[config.mk]
export PLATFORM = ihp-sg13g2
export DESIGN_NAME = ex_hazard_controller
export DESIGN_NICKNAME = d
export VERILOG_FILES = /design/src/rtl/ex_hazard_controller_pkg.sv /design/src/rtl/ex_hazard_controller_hazard_compare.sv /design/src/rtl/ex_hazard_controller.sv
export SDC_FILE = /design/constraint.sdc
export NUM_CORES = 1
export LEC_CHECK = 0
export BUFFER_PORTS_ARGS = -buffer_cell sg13g2_buf_2
export CORE_ASPECT_RATIO = 1.1
export CORE_UTILIZATION = 55
export CTS_CLUSTER_DIAMETER = 30
export DETAILED_ROUTE_END_ITERATION = 8
export PLACE_DENSITY = 0.82
export SLEW_MARGIN = 20
export SYNTH_ARGS = -nofsm -noshare
export SYNTH_HDL_FRONTEND = slang
export SYNTH_SLANG_ARGS = --single-unit
[constraint.sdc]
create_clock -name clk -period 2.2 [get_ports clk]
set_clock_uncertainty 0.2 [all_clocks]
set_input_delay 0.44 -clock clk [delete_from_list [all_inputs] [get_ports clk]]
set_output_delay 0.44 -clock clk [all_outputs]
set_load 0.05 [all_outputs]
[src/rtl/ex_hazard_controller_pkg.sv]
// Shared encodings for the RV32E execute-stage hazard controller.
// Forwarding codes, FSM state type and the operand-forward selection rule.
package ex_hazard_controller_pkg;

    localparam logic [1:0] FWD_NONE = 2'b00;
    localparam logic [1:0] FWD_WB   = 2'b01;
    localparam logic [1:0] FWD_MEM  = 2'b10;

    localparam logic [3:0] REG_X0 = 4'd0;

    typedef enum logic {
        RUN     = 1'b0,
        MC_WAIT = 1'b1
    } hz_state_e;

    // Nearest producer wins: EX result beats MEM result; x0 never matches.
    function automatic logic [1:0] fwd_select(
        input logic [3:0] rs,
        input logic       uses_rs,
        input logic [3:0] ex_rd,
        input logic       ex_reg_write,
        input logic [3:0] mem_rd,
        input logic       mem_reg_write
    );
        if (uses_rs && ex_reg_write && (ex_rd != REG_X0) && (ex_rd == rs))
            return FWD_MEM;
        else if (uses_rs && mem_reg_write && (mem_rd != REG_X0) && (mem_rd == rs))
            return FWD_WB;
        else
            return FWD_NONE;
    endfunction

endpackage

[src/rtl/ex_hazard_controller_hazard_compare.sv]
// Pure combinational register-address comparison: forward codes for both
// source operands of the ID instruction and the load-use hazard flag.
module hazard_compare
    import ex_hazard_controller_pkg::*;
(
    input  logic [3:0] id_rs1_addr,
    input  logic [3:0] id_rs2_addr,
    input  logic       id_uses_rs1,
    input  logic       id_uses_rs2,
    input  logic [3:0] ex_rd_addr,
    input  logic       ex_reg_write,
    input  logic       ex_mem_read,
    input  logic [3:0] mem_rd_addr,
    input  logic       mem_reg_write,
    output logic [1:0] fwd_a,
    output logic [1:0] fwd_b,
    output logic       load_use
);

    logic rs1_hit;
    logic rs2_hit;

    always_comb begin
        fwd_a = fwd_select(id_rs1_addr, id_uses_rs1, ex_rd_addr, ex_reg_write,
                           mem_rd_addr, mem_reg_write);
        fwd_b = fwd_select(id_rs2_addr, id_uses_rs2, ex_rd_addr, ex_reg_write,
                           mem_rd_addr, mem_reg_write);

        rs1_hit  = id_uses_rs1 && (ex_rd_addr == id_rs1_addr);
        rs2_hit  = id_uses_rs2 && (ex_rd_addr == id_rs2_addr);
        load_use = ex_mem_read && (ex_rd_addr != REG_X0) && (rs1_hit || rs2_hit);
    end

endmodule

[src/rtl/ex_hazard_controller.sv]
// RV32E execute-stage hazard controller: forwarding select registers, load-use
// stall, branch flush, multi-cycle EX hold FSM and stall/flush perf counters.
module ex_hazard_controller
    import ex_hazard_controller_pkg::*;
#(
    parameter int unsigned CNT_W = 32
) (
    input  logic             clk,
    input  logic             rst,
    input  logic [3:0]       id_rs1_addr,
    input  logic [3:0]       id_rs2_addr,
    input  logic             id_uses_rs1,
    input  logic             id_uses_rs2,
    input  logic [3:0]       ex_rd_addr,
    input  logic             ex_reg_write,
    input  logic             ex_mem_read,
    input  logic [3:0]       mem_rd_addr,
    input  logic             mem_reg_write,
    input  logic             ex_branch_taken,
    input  logic             ex_mc_start,
    input  logic             ex_mc_done,
    output logic [1:0]       forward_a,
    output logic [1:0]       forward_b,
    output logic             stall_pc,
    output logic             stall_if_id,
    output logic             flush_if_id,
    output logic             stall_id_ex,
    output logic             bubble_id_ex,
    output logic             bubble_ex_mem,
    output logic             mc_busy,
    output logic [CNT_W-1:0] stall_cycles,
    output logic [CNT_W-1:0] flush_events
);

    hz_state_e  state;
    hz_state_e  next_state;
    logic [1:0] fwd_a_c;
    logic [1:0] fwd_b_c;
    logic       load_use;

    hazard_compare u_hazard_compare (
        .id_rs1_addr   (id_rs1_addr),
        .id_rs2_addr   (id_rs2_addr),
        .id_uses_rs1   (id_uses_rs1),
        .id_uses_rs2   (id_uses_rs2),
        .ex_rd_addr    (ex_rd_addr),
        .ex_reg_write  (ex_reg_write),
        .ex_mem_read   (ex_mem_read),
        .mem_rd_addr   (mem_rd_addr),
        .mem_reg_write (mem_reg_write),
        .fwd_a         (fwd_a_c),
        .fwd_b         (fwd_b_c),
        .load_use      (load_use)
    );

    always_comb begin
        next_state    = state;
        stall_pc      = 1'b0;
        stall_if_id   = 1'b0;
        flush_if_id   = 1'b0;
        stall_id_ex   = 1'b0;
        bubble_id_ex  = 1'b0;
        bubble_ex_mem = 1'b0;
        mc_busy       = 1'b0;

        // Reset forces every control output low in the reset cycle itself.
        if (!rst) begin
            unique case (state)
                RUN: begin
                    if (ex_branch_taken) begin
                        flush_if_id  = 1'b1;
                        bubble_id_ex = 1'b1;
                    end else if (ex_mc_start) begin
                        stall_pc      = 1'b1;
                        stall_if_id   = 1'b1;
                        stall_id_ex   = 1'b1;
                        bubble_ex_mem = 1'b1;
                        next_state    = MC_WAIT;
                    end else if (load_use) begin
                        stall_pc     = 1'b1;
                        stall_if_id  = 1'b1;
                        bubble_id_ex = 1'b1;
                    end
                end
                MC_WAIT: begin
                    mc_busy = 1'b1;
                    if (ex_mc_done) begin
                        next_state = RUN;
                    end else begin
                        stall_pc      = 1'b1;
                        stall_if_id   = 1'b1;
                        stall_id_ex   = 1'b1;
                        bubble_ex_mem = 1'b1;
                    end
                end
                default: next_state = RUN;
            endcase
        end
    end

    always_ff @(posedge clk) begin
        if (rst) begin
            state        <= RUN;
            forward_a    <= FWD_NONE;
            forward_b    <= FWD_NONE;
            stall_cycles <= '0;
            flush_events <= '0;
        end else begin
            state <= next_state;
            if (!stall_id_ex) begin
                forward_a <= bubble_id_ex ? FWD_NONE : fwd_a_c;
                forward_b <= bubble_id_ex ? FWD_NONE : fwd_b_c;
            end
            stall_cycles <= stall_cycles + CNT_W'(stall_pc);
            flush_events <= flush_events + CNT_W'(flush_if_id);
        end
    end

endmodule

### Word-level counts from Yosys, hierarchy flattened

Index checks and enable logic that the tools add are counted.
Widths: inputs -> output; s select.

| word-level totals | value |
|---|---|
| output and inout port bits | 75 |
| register bits | 69 |
| word-level logic and storage cells | 56 |
| bits of input ports | 26 |

| operators by class | value |
|---|---|
| add/sub/neg operators | 2 |
| muxes and demuxes | 25 |
| equal/unequal tests | 4 |
| bitwise logic cells | 1 |
| reduce and logical (&&, ||, !) cells | 19 |

Operators by type and width:

| cell | number |
|---|---|
| $add 32x1->32 | 2 |
| $mux 1 | 19 |
| $eq 4x4->1 | 4 |
| $logic_and 1x1->1 | 16 |
| $mux 2 | 4 |
| $reduce_bool 4->1 | 2 |
| $pmux 1 s2 | 2 |
| $logic_or 1x1->1 | 1 |
| $not 1->1 | 1 |

### Longest topological paths before layout

Gate-level depths: netlist of the first run.

| depth | value |
|---|---|
| depth in word-level cells | 10 |
| mapped depth | 9 |
| mapped depth without buffers | 6 |

### By module

A second synthesis of the first run with hierarchy kept.

| second synthesis, totals | value |
|---|---|
| cell total of the unflattened synthesis | 406 |
| area total of the unflattened synthesis | 6,929.2 µm² |

By module, submodules not included:

| module | sequential area each (µm²) | times used | cells each | area an instance (µm²) |
|---|---|---|---|---|
| ex_hazard_controller | 3,380.2 | 1 | 371 | 6,506.4 |
| hazard_compare | 0.0 | 1 | 35 | 422.8 |

### Worst setup path before layout of the first run

Ideal clock, no wire load.

| timing | value |
|---|---|
| kind | input port to output port |
| from | input ex_rd_addr[3] |
| to | output stall_pc |
| stages on the path | 7 |
| buffers on the path | 2 |
| data required time | 1,560 ps |
| slack | -21 ps |
| arrival time | 1,581 ps |
| path through | xor2_1 nor4_1 a22oi_1 buf_4 nor3_1 or2_1 buf_1 |

| between the ends | value |
|---|---|
| longest elaborated chain between the ends | 9 |
| elaborated cells between the ends (all ways) | 13 |
| classes of those cells | eq/ne (2); mux (5); reduce/logical (6) |

Ends and longest elaborated chain:

| what | RTL line | source |
|---|---|---|
| start, declared | ex_hazard_controller.sv:14 | `input logic [3:0] ex_rd_addr,` |
| $eq 4x4->1 (on tied branches) | ex_hazard_controller_hazard_compare.sv:29, ex_hazard_controller_hazard_compare.sv:30 |  |
| $logic_and 1x1->1 (on tied branches) | ex_hazard_controller_hazard_compare.sv:29, ex_hazard_controller_hazard_compare.sv:30 |  |
| $logic_or 1x1->1 | ex_hazard_controller_hazard_compare.sv:31 | `load_use = ex_mem_read && (ex_rd_addr != REG_X0) && (rs1_hit \|\| rs2_hit);` |
| $logic_and 1x1->1 (*) | ex_hazard_controller_hazard_compare.sv:31 |  |
| $mux 1 (*) (3 in a row) | n/a |  |
| $pmux 1 s2 (*) | n/a |  |
| $mux 1 (*) | n/a |  |
| end, declared | ex_hazard_controller.sv:24 | `output logic stall_pc,` |

Mark *: on every way between the ends. The rest lies on a longest branch, timed or not.

### Worst setup path after layout of the first run

| timing | value |
|---|---|
| from | input ex_rd_addr[3] |
| to | output bubble_id_ex |

| between the ends | value |
|---|---|
| longest elaborated chain between the ends | 9 |
| elaborated cells between the ends (all ways) | 13 |
| classes of those cells | eq/ne (2); mux (5); reduce/logical (6) |

Ends and longest elaborated chain:

| what | RTL line | source |
|---|---|---|
| $eq 4x4->1 (on tied branches) | ex_hazard_controller_hazard_compare.sv:29, ex_hazard_controller_hazard_compare.sv:30 |  |
| $logic_and 1x1->1 (on tied branches) | ex_hazard_controller_hazard_compare.sv:29, ex_hazard_controller_hazard_compare.sv:30 |  |
| $logic_or 1x1->1 | ex_hazard_controller_hazard_compare.sv:31 |  |
| $logic_and 1x1->1 (*) | ex_hazard_controller_hazard_compare.sv:31 |  |
| $mux 1 (*) | ex_hazard_controller.sv:79 | `end else if (load_use) begin` |
| $mux 1 (*) | ex_hazard_controller.sv:73 | `end else if (ex_mc_start) begin` |
| $mux 1 (*) | ex_hazard_controller.sv:70 | `if (ex_branch_taken) begin` |
| $mux 1 (*) | ex_hazard_controller.sv:68 | `unique case (state)` |
| $mux 1 (*) | ex_hazard_controller.sv:67 | `if (!rst) begin` |
| end, declared | ex_hazard_controller.sv:28 | `output logic bubble_id_ex,` |

Marked as above.

==> results.md, run 1 <==
* Status: complete, but fails checks
* Failing checks: fanout limit
* Worst-margin pin slew at about 370 ps
* Sum Neg Setup Slack at 0 ps
* CP Data Arrival Time at approximately 1500 ps
* Static leakage at 277.4 nW
* Crit-path cells: buf_2 -> xor2_1 -> nor4_1 -> a22oi_1 -> o21ai_1 -> and2_1 -> buf_2
* Post-synth top flop: dfrbpq_1
* Worst EP required at around 1600 ps
* Worst-case clock buffer depth at 2
* CTS resizes at 0
* Top-area cell type share of the netlist area at 0.4585
* Register area share after synthesis at 0.4585
* Seq cells post-synth at just under 70
* WS Path Type: in2out
* Layout overhead on the synthesized area at 24.00%
* Max Cap Viol at 0
* Total Wirelength at approximately 14 mm
* RR Endpoint: flush_events[21]$_SDFF_PP0_
* Share of layout cells above drive strength 1 at 0.1982
* Int Pwr at ~2.3 mW
* Mapped Area at 7372 um2
* Peak supply drop at about 5 mV
* # DRC at 0
* Post-Layout Cell Count at between 600 and 700
* Clock Power Share at 0.330
* Final period utilization at 0.9520
* I/O pin count at between 100 and 150
* Post-route cell area at ~9100 um2
* Largest family of logic cells by synthesized area: simple AND/OR/NAND/NOR gates
* Min cycle time layout at 2094 ps
* Fillers at approximately 630
* Highest Clock Rate at approximately 0.48 GHz
* Die ar. at ~23000 um2
* Post-synth top cells: 73 x nor2_1, 69 x dfrbpq_1, 30 x mux2_1, 30 x nand2_1, 27 x nor2b_1
* Final Util at 0.7097
* CP startpoint kind: primary input
* DPL Wire Length at 11.11 mm
* Cell mode on critical path: buf_2
* Hold wc startpoint: forward_a[0]$_SDFFE_PP0N_
* Worst reg2reg setup slack at 460 ps
* Final hold violations at 0
* Most frequent cell after synthesis: nor2_1
* Fin nets at a little under 700
* Multiplexer share of the synthesized area at 0.07384
* Vias/cell at approximately 5.3
* Final count of pins violating max slew at 0
* DR pass1 iterations at 4
* Crit path buf inv count at 2
* Critical path depth in cells at 7
* Hold Path End: forward_a[0]$_SDFFE_PP0N_
* Sequential share of power at 0.621
* Hold path cells at 2
* Pwr Total at about 2.7 mW
* GP Congestion at 0.5812
* Max-fanout violation count at 1
* Unrepaired setup endpoints after global routing: false
* Most area-hungry cell type in the Yosys netlist: dfrbpq_1
* Reg-to-Reg Start: flush_events[0]$_SDFF_PP0_
* Xor/xnor share of the synthesized area at 0.08270
* CP max stage delay at ~200 ps
* Pwr dens at around 300 nW/um2
* Initial core utilization at 0.5723
* H-tree levels at 4
* Sw power at about 0.44 mW
* Tap Cells at 0
* Pre-CTS setup slack at roughly 130 ps
* Top delay family on crit path: simple AND/OR/NAND/NOR gates
* Comb power frac at 0.049
* Via Count at between 3000 and 4000
* Die Wd at approximately 150 um
* Yosys warning count at 1
* Switching part of the total at 0.1590
* First-pass GRT wire length at between 20 and 25 mm
* Diode count at 0
* Type of the most critical hold path: reg2reg
* Post-CTS setup buffers at 0
* Number of distinct library cells after synthesis at 35
* Initial antenna violation count at 0
* Placed Instances at between 600 and 700
* Initial drt markers at 148
* Final Setup Violations at 0
* CTS root buf: buf_4
* Row Count at 31
* CP Max Fanout at 5
* Hold buffers post-CTS at 0
* Relative slew slack at 0.8512
* Clock sink count at ~70
* Fin worst setup slack at about 110 ps
* TritonCTS Buffers at 17
* Vias in the first global route at around 3600
* Cells after Synth at around 460
* TritonCTS clock tree: built
* Avg Cell Area, Syn at roughly 16 um2
* Total Routing Usage GR at 0.08689
* Reg2Reg Depth at 6
* CORE AREA at approximately 13000 um2
* Simple-gate area share of the yosys netlist at 0.2722
* Clock-pin slew on the worst setup and hold paths at 30 ps
* Final ANT Viol Nets at 0
* DIE HEIGHT at between 150 and 200 um
* Hold Slack at between 80 and 90 ps
* Largest net degree at the start of global routing at 17
* Dpl cell area at just under 9000 um2
* Slowest cell on the critical path: nor4_1
* Worst-Skew Late Latency at around 330 ps
* Synth area leaders: dfrbpq_1 46%, mux2_1 7.4%, nor2_1 7.2%
* Wire per inst at between 20 and 25 um
* Compound-Gate Fraction of Synth Area at 0.05562
* Global route overflow at 0
* Nature of the critical path endpoint: output pin
* Input/output buffers at 100
## power by group through the flow
stage / registers, mW / logic, mW / clock network, mW
2_1_floorplan: 1.73 / 0.0827 / 0
3_3_place_gp: 1.72 / 0.127 / 0
3_5_place_dp: 1.72 / 0.131 / 0
4_1_cts: 1.71 / 0.131 / 0.928
5_1_grt: 1.71 / 0.149 / 0.981
6_report: 1.71 / 0.134 / 0.907
## per-layer routing
layer	track usage	wire [um]	vias up
Metal4	0.0006260	279	0
Metal1	-	-	1911
Metal2	0.2387	7840	1508
Metal5	0	0	-
Metal3	0.1245	5737	65
## layout make-up
class / count / area [um2] / area share
Timing Repair Buffer: 127 / 1105 / 0.1209
Clock inverter: 11 / 59.88 / 0.006550
Tie cell: 69 / 500.8 / 0.05478
Multi-Input combinational cell: 339 / 3573 / 0.3908
Sequential cell: 69 / 3380 / 0.3698
Clock buffer: 17 / 391.9 / 0.04287
Inverter: 24 / 130.6 / 0.01429
## sequential cells by signal, summed over array words and instances (netlist names)
signal        count
flush_events     32
state             1
stall_cycles     32
forward_b         2
forward_a         2
## logic make-up (layout without fill, tap and decap cells)
family	after synthesis	count (layout)
AOI/OAI and AO/OA	42	42
buffers and inverters	53	179
DFF	69	69
other	1	69
xor gates and xnor gates	42	42
and+or+nand+nor	225	225
muxes	30	30
## worst max-delay path by stage
stage / startpoint / endpoint / slack (ps)
after floorplan: ex_rd_addr[3] / stall_pc / 50
after global routing: ex_rd_addr[3] / bubble_id_ex / 20
final: ex_rd_addr[3] / bubble_id_ex / 110
after detailed placement: ex_rd_addr[3] / bubble_id_ex / 130
after CTS: ex_rd_addr[3] / bubble_id_ex / 120
after global placement: ex_rd_addr[3] / bubble_id_ex / 150
## placed cells by master, fill, tap and decap left out
master / netlist / routed
buf_2: 5 / 101
nor2_1: 73 / 73
dfrbpq_1: 69 / 69
tiehi: 1 / 69
inv_1: 24 / 35
nand2_1: 30 / 30
mux2_1: 30 / 30
nor2b_1: 27 / 27
buf_1: 19 / 26
a21oi_1: 25 / 25
xnor2_1: 23 / 23
nand3_1: 22 / 22
xor2_1: 19 / 19
buf_8: 3 / 16
nand4_1: 15 / 15
nor3_1: 12 / 12
o21ai_1: 10 / 10
nor4_1: 9 / 9
and2_1: 7 / 7
nand2b_1: 5 / 5
and3_1: 4 / 4
or3_1: 4 / 4
and4_1: 3 / 3
nand3b_1: 3 / 3
a21o_1: 3 / 3
a21oi_2: 3 / 3
or4_2: 2 / 2
or2_2: 1 / 2
nor3_2: 2 / 2
or2_1: 3 / 2
a22oi_1: 1 / 1
nor2_2: 1 / 1
and4_2: 1 / 1
nor4_2: 1 / 1
buf_4: 2 / 1
## tightest hold or removal path, cell delays in order, from the launching register on
cell and delay, ps:
dfrbpq_1 180, nand2_1 40, o21ai_1 40
(Power assumes the default switching activity.)
==> run 2, diff against run 1 <==
--- a/config.mk
+++ b/config.mk
@@ -5,12 +5,12 @@
 export SDC_FILE = /design/constraint.sdc
 export NUM_CORES = 1
 export LEC_CHECK = 0
-export BUFFER_PORTS_ARGS = -buffer_cell sg13g2_buf_2
 export CORE_ASPECT_RATIO = 1.1
-export CORE_UTILIZATION = 55
+export CORE_UTILIZATION = 59
 export CTS_CLUSTER_DIAMETER = 30
 export DETAILED_ROUTE_END_ITERATION = 8
-export PLACE_DENSITY = 0.82
+export DONT_BUFFER_PORTS = 1
+export PLACE_DENSITY_LB_ADDON = 0.05
 export SLEW_MARGIN = 20
 export SYNTH_ARGS = -nofsm -noshare
 export SYNTH_HDL_FRONTEND = slang
==> constraint.sdc (replaced) <==
create_clock -name clk -period 2.2 [get_ports clk]
set_clock_uncertainty 0.2 [all_clocks]
set_input_delay 0.44 -clock clk [delete_from_list [all_inputs] [get_ports clk]]
set_output_delay 0.44 -clock clk [all_outputs]
set_load 0.1 [all_outputs]
==> results.md, run 2 (synthesis gave the netlist of run 1 again) <==
* Failing checks: hold timing, fanout limit
* TritonCTS clock tree: built
* CP Data Arrival Time at 1360 ps (-90 ps)
* Status: complete, but fails checks
* I/O pin count at 101 (unchanged)
* H-tree levels at 4 (unchanged)
* Initial core utilization at 0.6128 (+0.04049)
* DPL Wire Length at 10.30 mm (-7.3%)
* Worst EP required at 1560 ps (about the same)
* Dpl cell area at 8172 um2 (-6.0%)
* Unrepaired setup endpoints after global routing: false
* WS Path Type: in2out
* CTS root buf: buf_4
* Final count of pins violating max slew at 0 (unchanged)
* CP startpoint kind: primary input
* Relative slew slack at 0.7881 (-0.06308)
* Peak supply drop at 5.748 mV (+14%)
* Most common cell after layout, fill and taps aside: nor2_1
* Worst-case clock buffer depth at 2 (unchanged)
* Metal3 WL at 5.319 mm (-7.3%)
* WL Metal4 at 221 um (-21%)
* Area occupied by multi-input gates at 3573 um2 (unchanged)
* Vias in the first global route at 3365 (-7.1%)
* Metal2 wire length at 7.736 mm (-1.3%)
* Worst-margin pin slew at 531.4 ps (+158.2 ps)
* Final Setup Violations at 0 (unchanged)
* Final hold violations at 16 (+16)
* Wire per inst at 21.94 um (+3.9%)
* Clock sink count at 69 (unchanged)
* Nature of the critical path endpoint: output pin
* CP Max Fanout at 4 (-1)
* Hold Slack at -22.92 ps (-112.6 ps)
* Post-route cell area at 8664 um2 (-5.2%)
* Initial antenna violation count at 0 (unchanged)
* Total Routing Usage GR at 0.08708 (+0.0001884)
* Max Cap Viol at 0 (unchanged)
* Vias/cell at 5.453 (+2.7%)
* Max-fanout violation count at 1 (unchanged)
* Clock-pin slew on the worst setup and hold paths at 30 ps (about the same)
* DIE HEIGHT at 152.2 um (-2.7%)
* Worst-Skew Late Latency at 330 ps (about the same)
* Pwr dens at 317.2 nW/um2 (+5.5%)
* Tap Cells at 0 (unchanged)
* Diode count at 0 (unchanged)
* Fillers at 569 (-9.3%)
* # DRC at 0 (unchanged)
* Top Registers: flush_events: 32 flops, stall_cycles: 32 flops
* Global route overflow at 0 (unchanged)
* Share of layout cells above drive strength 1 at 0.05455 (-0.1436)
* Post-Layout Cell Count at 605 (-7.8%)
* Final period utilization at 0.9080 (-0.04394)
* Type of the most critical hold path: in2reg
* Register area at 3380 um2 (unchanged)
* DR pass1 iterations at 4 (unchanged)
* Largest net degree at the start of global routing at 82 (+65)
* Pre-CTS setup slack at 211.6 ps (+81.49 ps)
* Die ar. at 21550 um2 (-5.2%)
* Placed Instances at 574 (-8.6%)
* Via Count at 3299 (-5.3%)
* Most frequent cells in the layout: 73 x nor2_1, 70 x buf_1, 69 x dfrbpq_1, 69 x tiehi, 35 x inv_1
* Row Count at 30 (-3.2%)
* Highest Clock Rate at 0.5006 GHz (+4.8%)
* Input/output buffers at 0 (-100%)
* GP Congestion at 0.5523 (-5.0%)
* Fin nets at 622 (-7.6%)
* CORE AREA at 12030 um2 (-6.6%)
* CTS resizes at 0 (unchanged)
* Static leakage at 247.9 nW (-11%)
* First-pass GRT wire length at 21.43 mm (-6.4%)
* Layout overhead on the synthesized area at 17.52%
* Total Wirelength at 13.28 mm (-4.2%)
* Fin worst setup slack at 202.3 ps (+96.66 ps)
* Initial drt markers at 183 (+24%)
* Sum Neg Setup Slack at 0 ps (unchanged)
* Die Wd at 141.6 um (-2.6%)
* Final ANT Viol Nets at 0 (unchanged)
* Min cycle time layout at 1998 ps (-96.66 ps)
* TritonCTS Buffers at 17 (unchanged)
## run 2: cell count changes in the layout (fill, tap and decap cells not counted)
cell,before,now
buf_8,16,17
buf_1,26,70
buf_2,101,2
buf_16,0,1
dlygate4sd3_1,0,2
## run 2: area by class of cell
cell class / instances / area share
sequential: 69 / 0.3902
inverter: 24 / 0.01508
tie: 69 / 0.05780
timing repair buffer: 76 / 0.07246
clock buffer: 17 / 0.04524
multi-input combinational: 339 / 0.4124
clock inverter: 11 / 0.006911
## run 2: report_power, final
| group | total, mW | internal, mW | switching (mW) |
|---|---|---|---|
| sequential | 1.71 | 1.70 | 0.00457 |
| combinational | 0.119 | 0.0366 | 0.0826 |
| clock | 0.921 | 0.562 | 0.358 |
| total | 2.75 | 2.30 | 0.446 |
## run 2: worst paths after layout
path                                             startpoint                           to  slack, ps  depth (start not counted)
worst min register to register   flush_events[5]$_SDFF_PP0_   flush_events[5]$_SDFF_PP0_        180                          2
worst max-delay path                          ex_rd_addr[3]                     stall_pc        200                          6
worst max register to register  stall_cycles[14]$_SDFF_PP0_  stall_cycles[30]$_SDFF_PP0_        440                          6
worst min-delay path                                    rst  stall_cycles[29]$_SDFF_PP0_        -20                          1
## run 2: metal layers
layer / track usage / share of wire
Metal2: 0.2357 / 0.58
Metal4: 0 / 0.017
Metal3: 0.1241 / 0.40
Metal5: 0 / 0
## run 2: timing repair
action / 4_1_cts / 5_1_grt
hold endpoints to repair: 10 / 0
setup buffers: 0 / 0
setup endpoints to repair: 0 / 0
hold buffers: 2 / 0
## run 2: critical path, stage by stage
cell and delay (ps):
xor2_1 90, nor4_1 220, a22oi_1 190, nor3_1 160
or2_2 140, buf_16 110
## run 2: metrics by stage
stage / power [mW] / util
after CTS: 2.760 / 0.7196
final: 2.748 / 0.7202
after detailed placement: 1.837 / 0.6793
after global routing: 2.832 / 0.7202
after floorplan: 1.837 / -
after global placement: 1.834 / 0.6793
==> run 3, diff against run 2 <==
--- a/config.mk
+++ b/config.mk
@@ -5,8 +5,10 @@
 export SDC_FILE = /design/constraint.sdc
 export NUM_CORES = 1
 export LEC_CHECK = 0
+export CELL_PAD_IN_SITES_DETAIL_PLACEMENT = 0
+export CELL_PAD_IN_SITES_GLOBAL_PLACEMENT = 1
 export CORE_ASPECT_RATIO = 1.1
-export CORE_UTILIZATION = 59
+export CORE_UTILIZATION = 49
 export CTS_CLUSTER_DIAMETER = 30
 export DETAILED_ROUTE_END_ITERATION = 8
 export DONT_BUFFER_PORTS = 1
==> results.md, run 3 (synthesis gave the netlist of run 1 again) <==
* Status: complete, but fails checks
* Failing checks: hold timing, fanout limit
* First-pass GRT wire length at 21.92 mm (+2.3%)
* Register area at 3380 um2 (unchanged)
* CTS resizes at 0 (unchanged)
* Row Count at 33 (+10%)
* Die Wd at 152.0 um (+7.3%)
* Nature of the critical path endpoint: output pin
* Via Count at 3252 (-1.4%)
* Final Setup Violations at 0 (unchanged)
* Final period utilization at 0.9051 (-0.002900)
* Hold Slack at -22.23 ps (+0.6974 ps)
* Final count of pins violating max slew at 0 (unchanged)
* Comb power frac at 0.043 (about the same)
* Endpoint of the worst setup timing path: stall_pc
* Vias/cell at 5.384 (-1.3%)
* Largest net degree at the start of global routing at 87 (+6.1%)
* DIE HEIGHT at 163.6 um (+7.5%)
* Initial core utilization at 0.5067 (-0.1061)
* RR Endpoint: stall_cycles[30]$_SDFF_PP0_
* Final hold violations at 22 (+6)
* Int Pwr at 2.303 mW (about the same)
* Layout overhead on the synthesized area at 17.50% (about the same)
* WS Path Type: in2out
* Worst-Skew Late Latency at 330 ps (about the same)
* Post-Layout Cell Count at 604 (-0.17%)
* Area occupied by multi-input gates at 3573 um2 (unchanged)
* CORE AREA at 14550 um2 (+21%)
* Pwr dens at 317.3 nW/um2 (about the same)
* Min cycle time layout at 1991 ps (-6.381 ps)
* Final ANT Viol Nets at 0 (unchanged)
* Sequential share of power at 0.621 (about the same)
* Worst Setup SP: ex_rd_addr[3]
* Reg-to-Reg Start: stall_cycles[13]$_SDFF_PP0_
* Sw power at 0.4456 mW (about the same)
* Post-CTS setup buffers at 0 (unchanged)
* Sum Neg Setup Slack at 0 ps (unchanged)
* GP Congestion at 0.4909 (-11%)
* Clock sink count at 69 (unchanged)
* Worst-margin pin slew at 526.9 ps (-4.482 ps)
* Die ar. at 24870 um2 (+15%)
* Dpl cell area at 8170 um2 (about the same)
* Unrepaired setup endpoints after global routing: false
* CP Data Arrival Time at 1350 ps (about the same)
* Max-fanout violation count at 1 (unchanged)
* I/O pin count at 101 (unchanged)
* Total Wirelength at 13.52 mm (+1.9%)
* Max Cap Viol at 0 (unchanged)
* Share of layout cells above drive strength 1 at 0.05464 (+0.00009031)
* Input/output buffers at 0 (unchanged)
* Final Util at 0.5953 (-0.1249)
* Fin nets at 621 (-0.16%)
* Diode count at 0 (unchanged)
* DPL Wire Length at 10.37 mm (+0.62%)
* Peak supply drop at 4.967 mV (-14%)
* Post-route cell area at 8662 um2 (about the same)
* Relative slew slack at 0.7899 (+0.001788)
* Worst EP required at 1560 ps (about the same)
* Fillers at 807 (+42%)
* Worst-case clock buffer depth at 2 (unchanged)
* Static leakage at 398.3 nW (+61%)
* Vias in the first global route at 3377 (+0.36%)
* Total Routing Usage GR at 0.07663 (-0.01045)
* Reg2Reg Depth at 6 (unchanged)
* Switching part of the total at 0.1621 (about the same)
* # DRC at 0 (unchanged)
* Initial antenna violation count at 0 (unchanged)
* CP startpoint kind: primary input
* TritonCTS clock tree: built
* Clock-pin slew on the worst setup and hold paths at 30 ps (about the same)
* Most frequent cells in the layout: 73 x nor2_1, 69 x buf_1, 69 x dfrbpq_1, 69 x tiehi, 35 x inv_1
* Top Registers: flush_events: 32 flops, stall_cycles: 32 flops
* Placed Instances at 573 (-0.17%)
* Type of the most critical hold path: in2reg
* Initial drt markers at 145 (-21%)
* Worst reg2reg setup slack at 390 ps (-50 ps)
* Highest Clock Rate at 0.5022 GHz (+0.32%)
* CP Max Fanout at 4 (unchanged)
* H-tree levels at 4 (unchanged)
* Most common cell after layout, fill and taps aside: nor2_1
* Clock Power Share at 0.336 (about the same)
* Wire per inst at 22.39 um (+2.0%)
* CTS root buf: buf_4
* DR pass1 iterations at 4 (unchanged)
* Global route overflow at 0 (unchanged)
* Tap Cells at 0 (unchanged)
* TritonCTS Buffers at 17 (unchanged)
-- run 3: cell types whose count changed in the layout (fill, tap and decap cells not counted) --
| cell | before | now |
|---|---|---|
| buf_4 | 1 | 2 |
| buf_1 | 70 | 69 |
| buf_2 | 2 | 1 |
-- run 3: power groups by stage --
| stage | clock, mW | sequential [mW] | combinational, mW |
|---|---|---|---|
| after CTS | 0.949 | 1.71 | 0.116 |
| final | 0.922 | 1.71 | 0.119 |
| after global routing | 0.998 | 1.71 | 0.129 |
| after detailed placement | 0 | 1.73 | 0.112 |
| after floorplan | 0 | 1.74 | 0.0969 |
| after global placement | 0 | 1.73 | 0.111 |
-- run 3: repair_timing --
action	CTS	global route
hold buffers	2	0
hold endpoints to repair	9	0
setup endpoints to repair	0	0
-- run 3: routing by layer --
| layer | up-vias | global-route usage | wire length (um) |
|---|---|---|---|
| Metal5 | - | 0 | 0 |
| Metal4 | 0 | 0 | 88 |
| Metal3 | 19 | 0.1133 | 5659 |
| Metal2 | 1431 | 0.2060 | 7774 |
| Metal1 | 1802 | - | - |
-- run 3: how the worst min path moves through the flow --
stage | start | to | cells past startpoint
finish | rst | flush_events[5]$_SDFF_PP0_ | 1
global route | rst | flush_events[3]$_SDFF_PP0_ | 1
CTS | rst | flush_events[5]$_SDFF_PP0_ | 1
detailed placement | flush_events[4]$_SDFF_PP0_ | flush_events[4]$_SDFF_PP0_ | 2
global placement | flush_events[4]$_SDFF_PP0_ | flush_events[4]$_SDFF_PP0_ | 2
floorplan | state$_DFF_P_ | flush_events[4]$_SDFF_PP0_ | 5
-- run 3: critical path: stages --
cell	delay (ps)
xor2_1	90
nor4_1	220
a22oi_1	190
nor3_1	160
or2_2	140
buf_16	110
-- run 3: layout make-up --
type | instances | area share
inverter | 24 | 0.01508
tie | 69 | 0.05781
clock buffer | 17 | 0.04525
clock inverter | 11 | 0.006912
sequential | 69 | 0.3902
multi-input combinational | 339 | 0.4124
timing repair buffer | 75 | 0.07227
-- run 3: stage by stage --
step	hold slack, ps	worst slack, ps	power, mW
after detailed placement	170.9	195.3	1.837
final	-22.23	208.7	2.749
after floorplan	336.3	26.21	1.837
after CTS	4.447	198.7	2.772
after global placement	166.4	217.2	1.836
after global routing	21.67	123.8	2.834
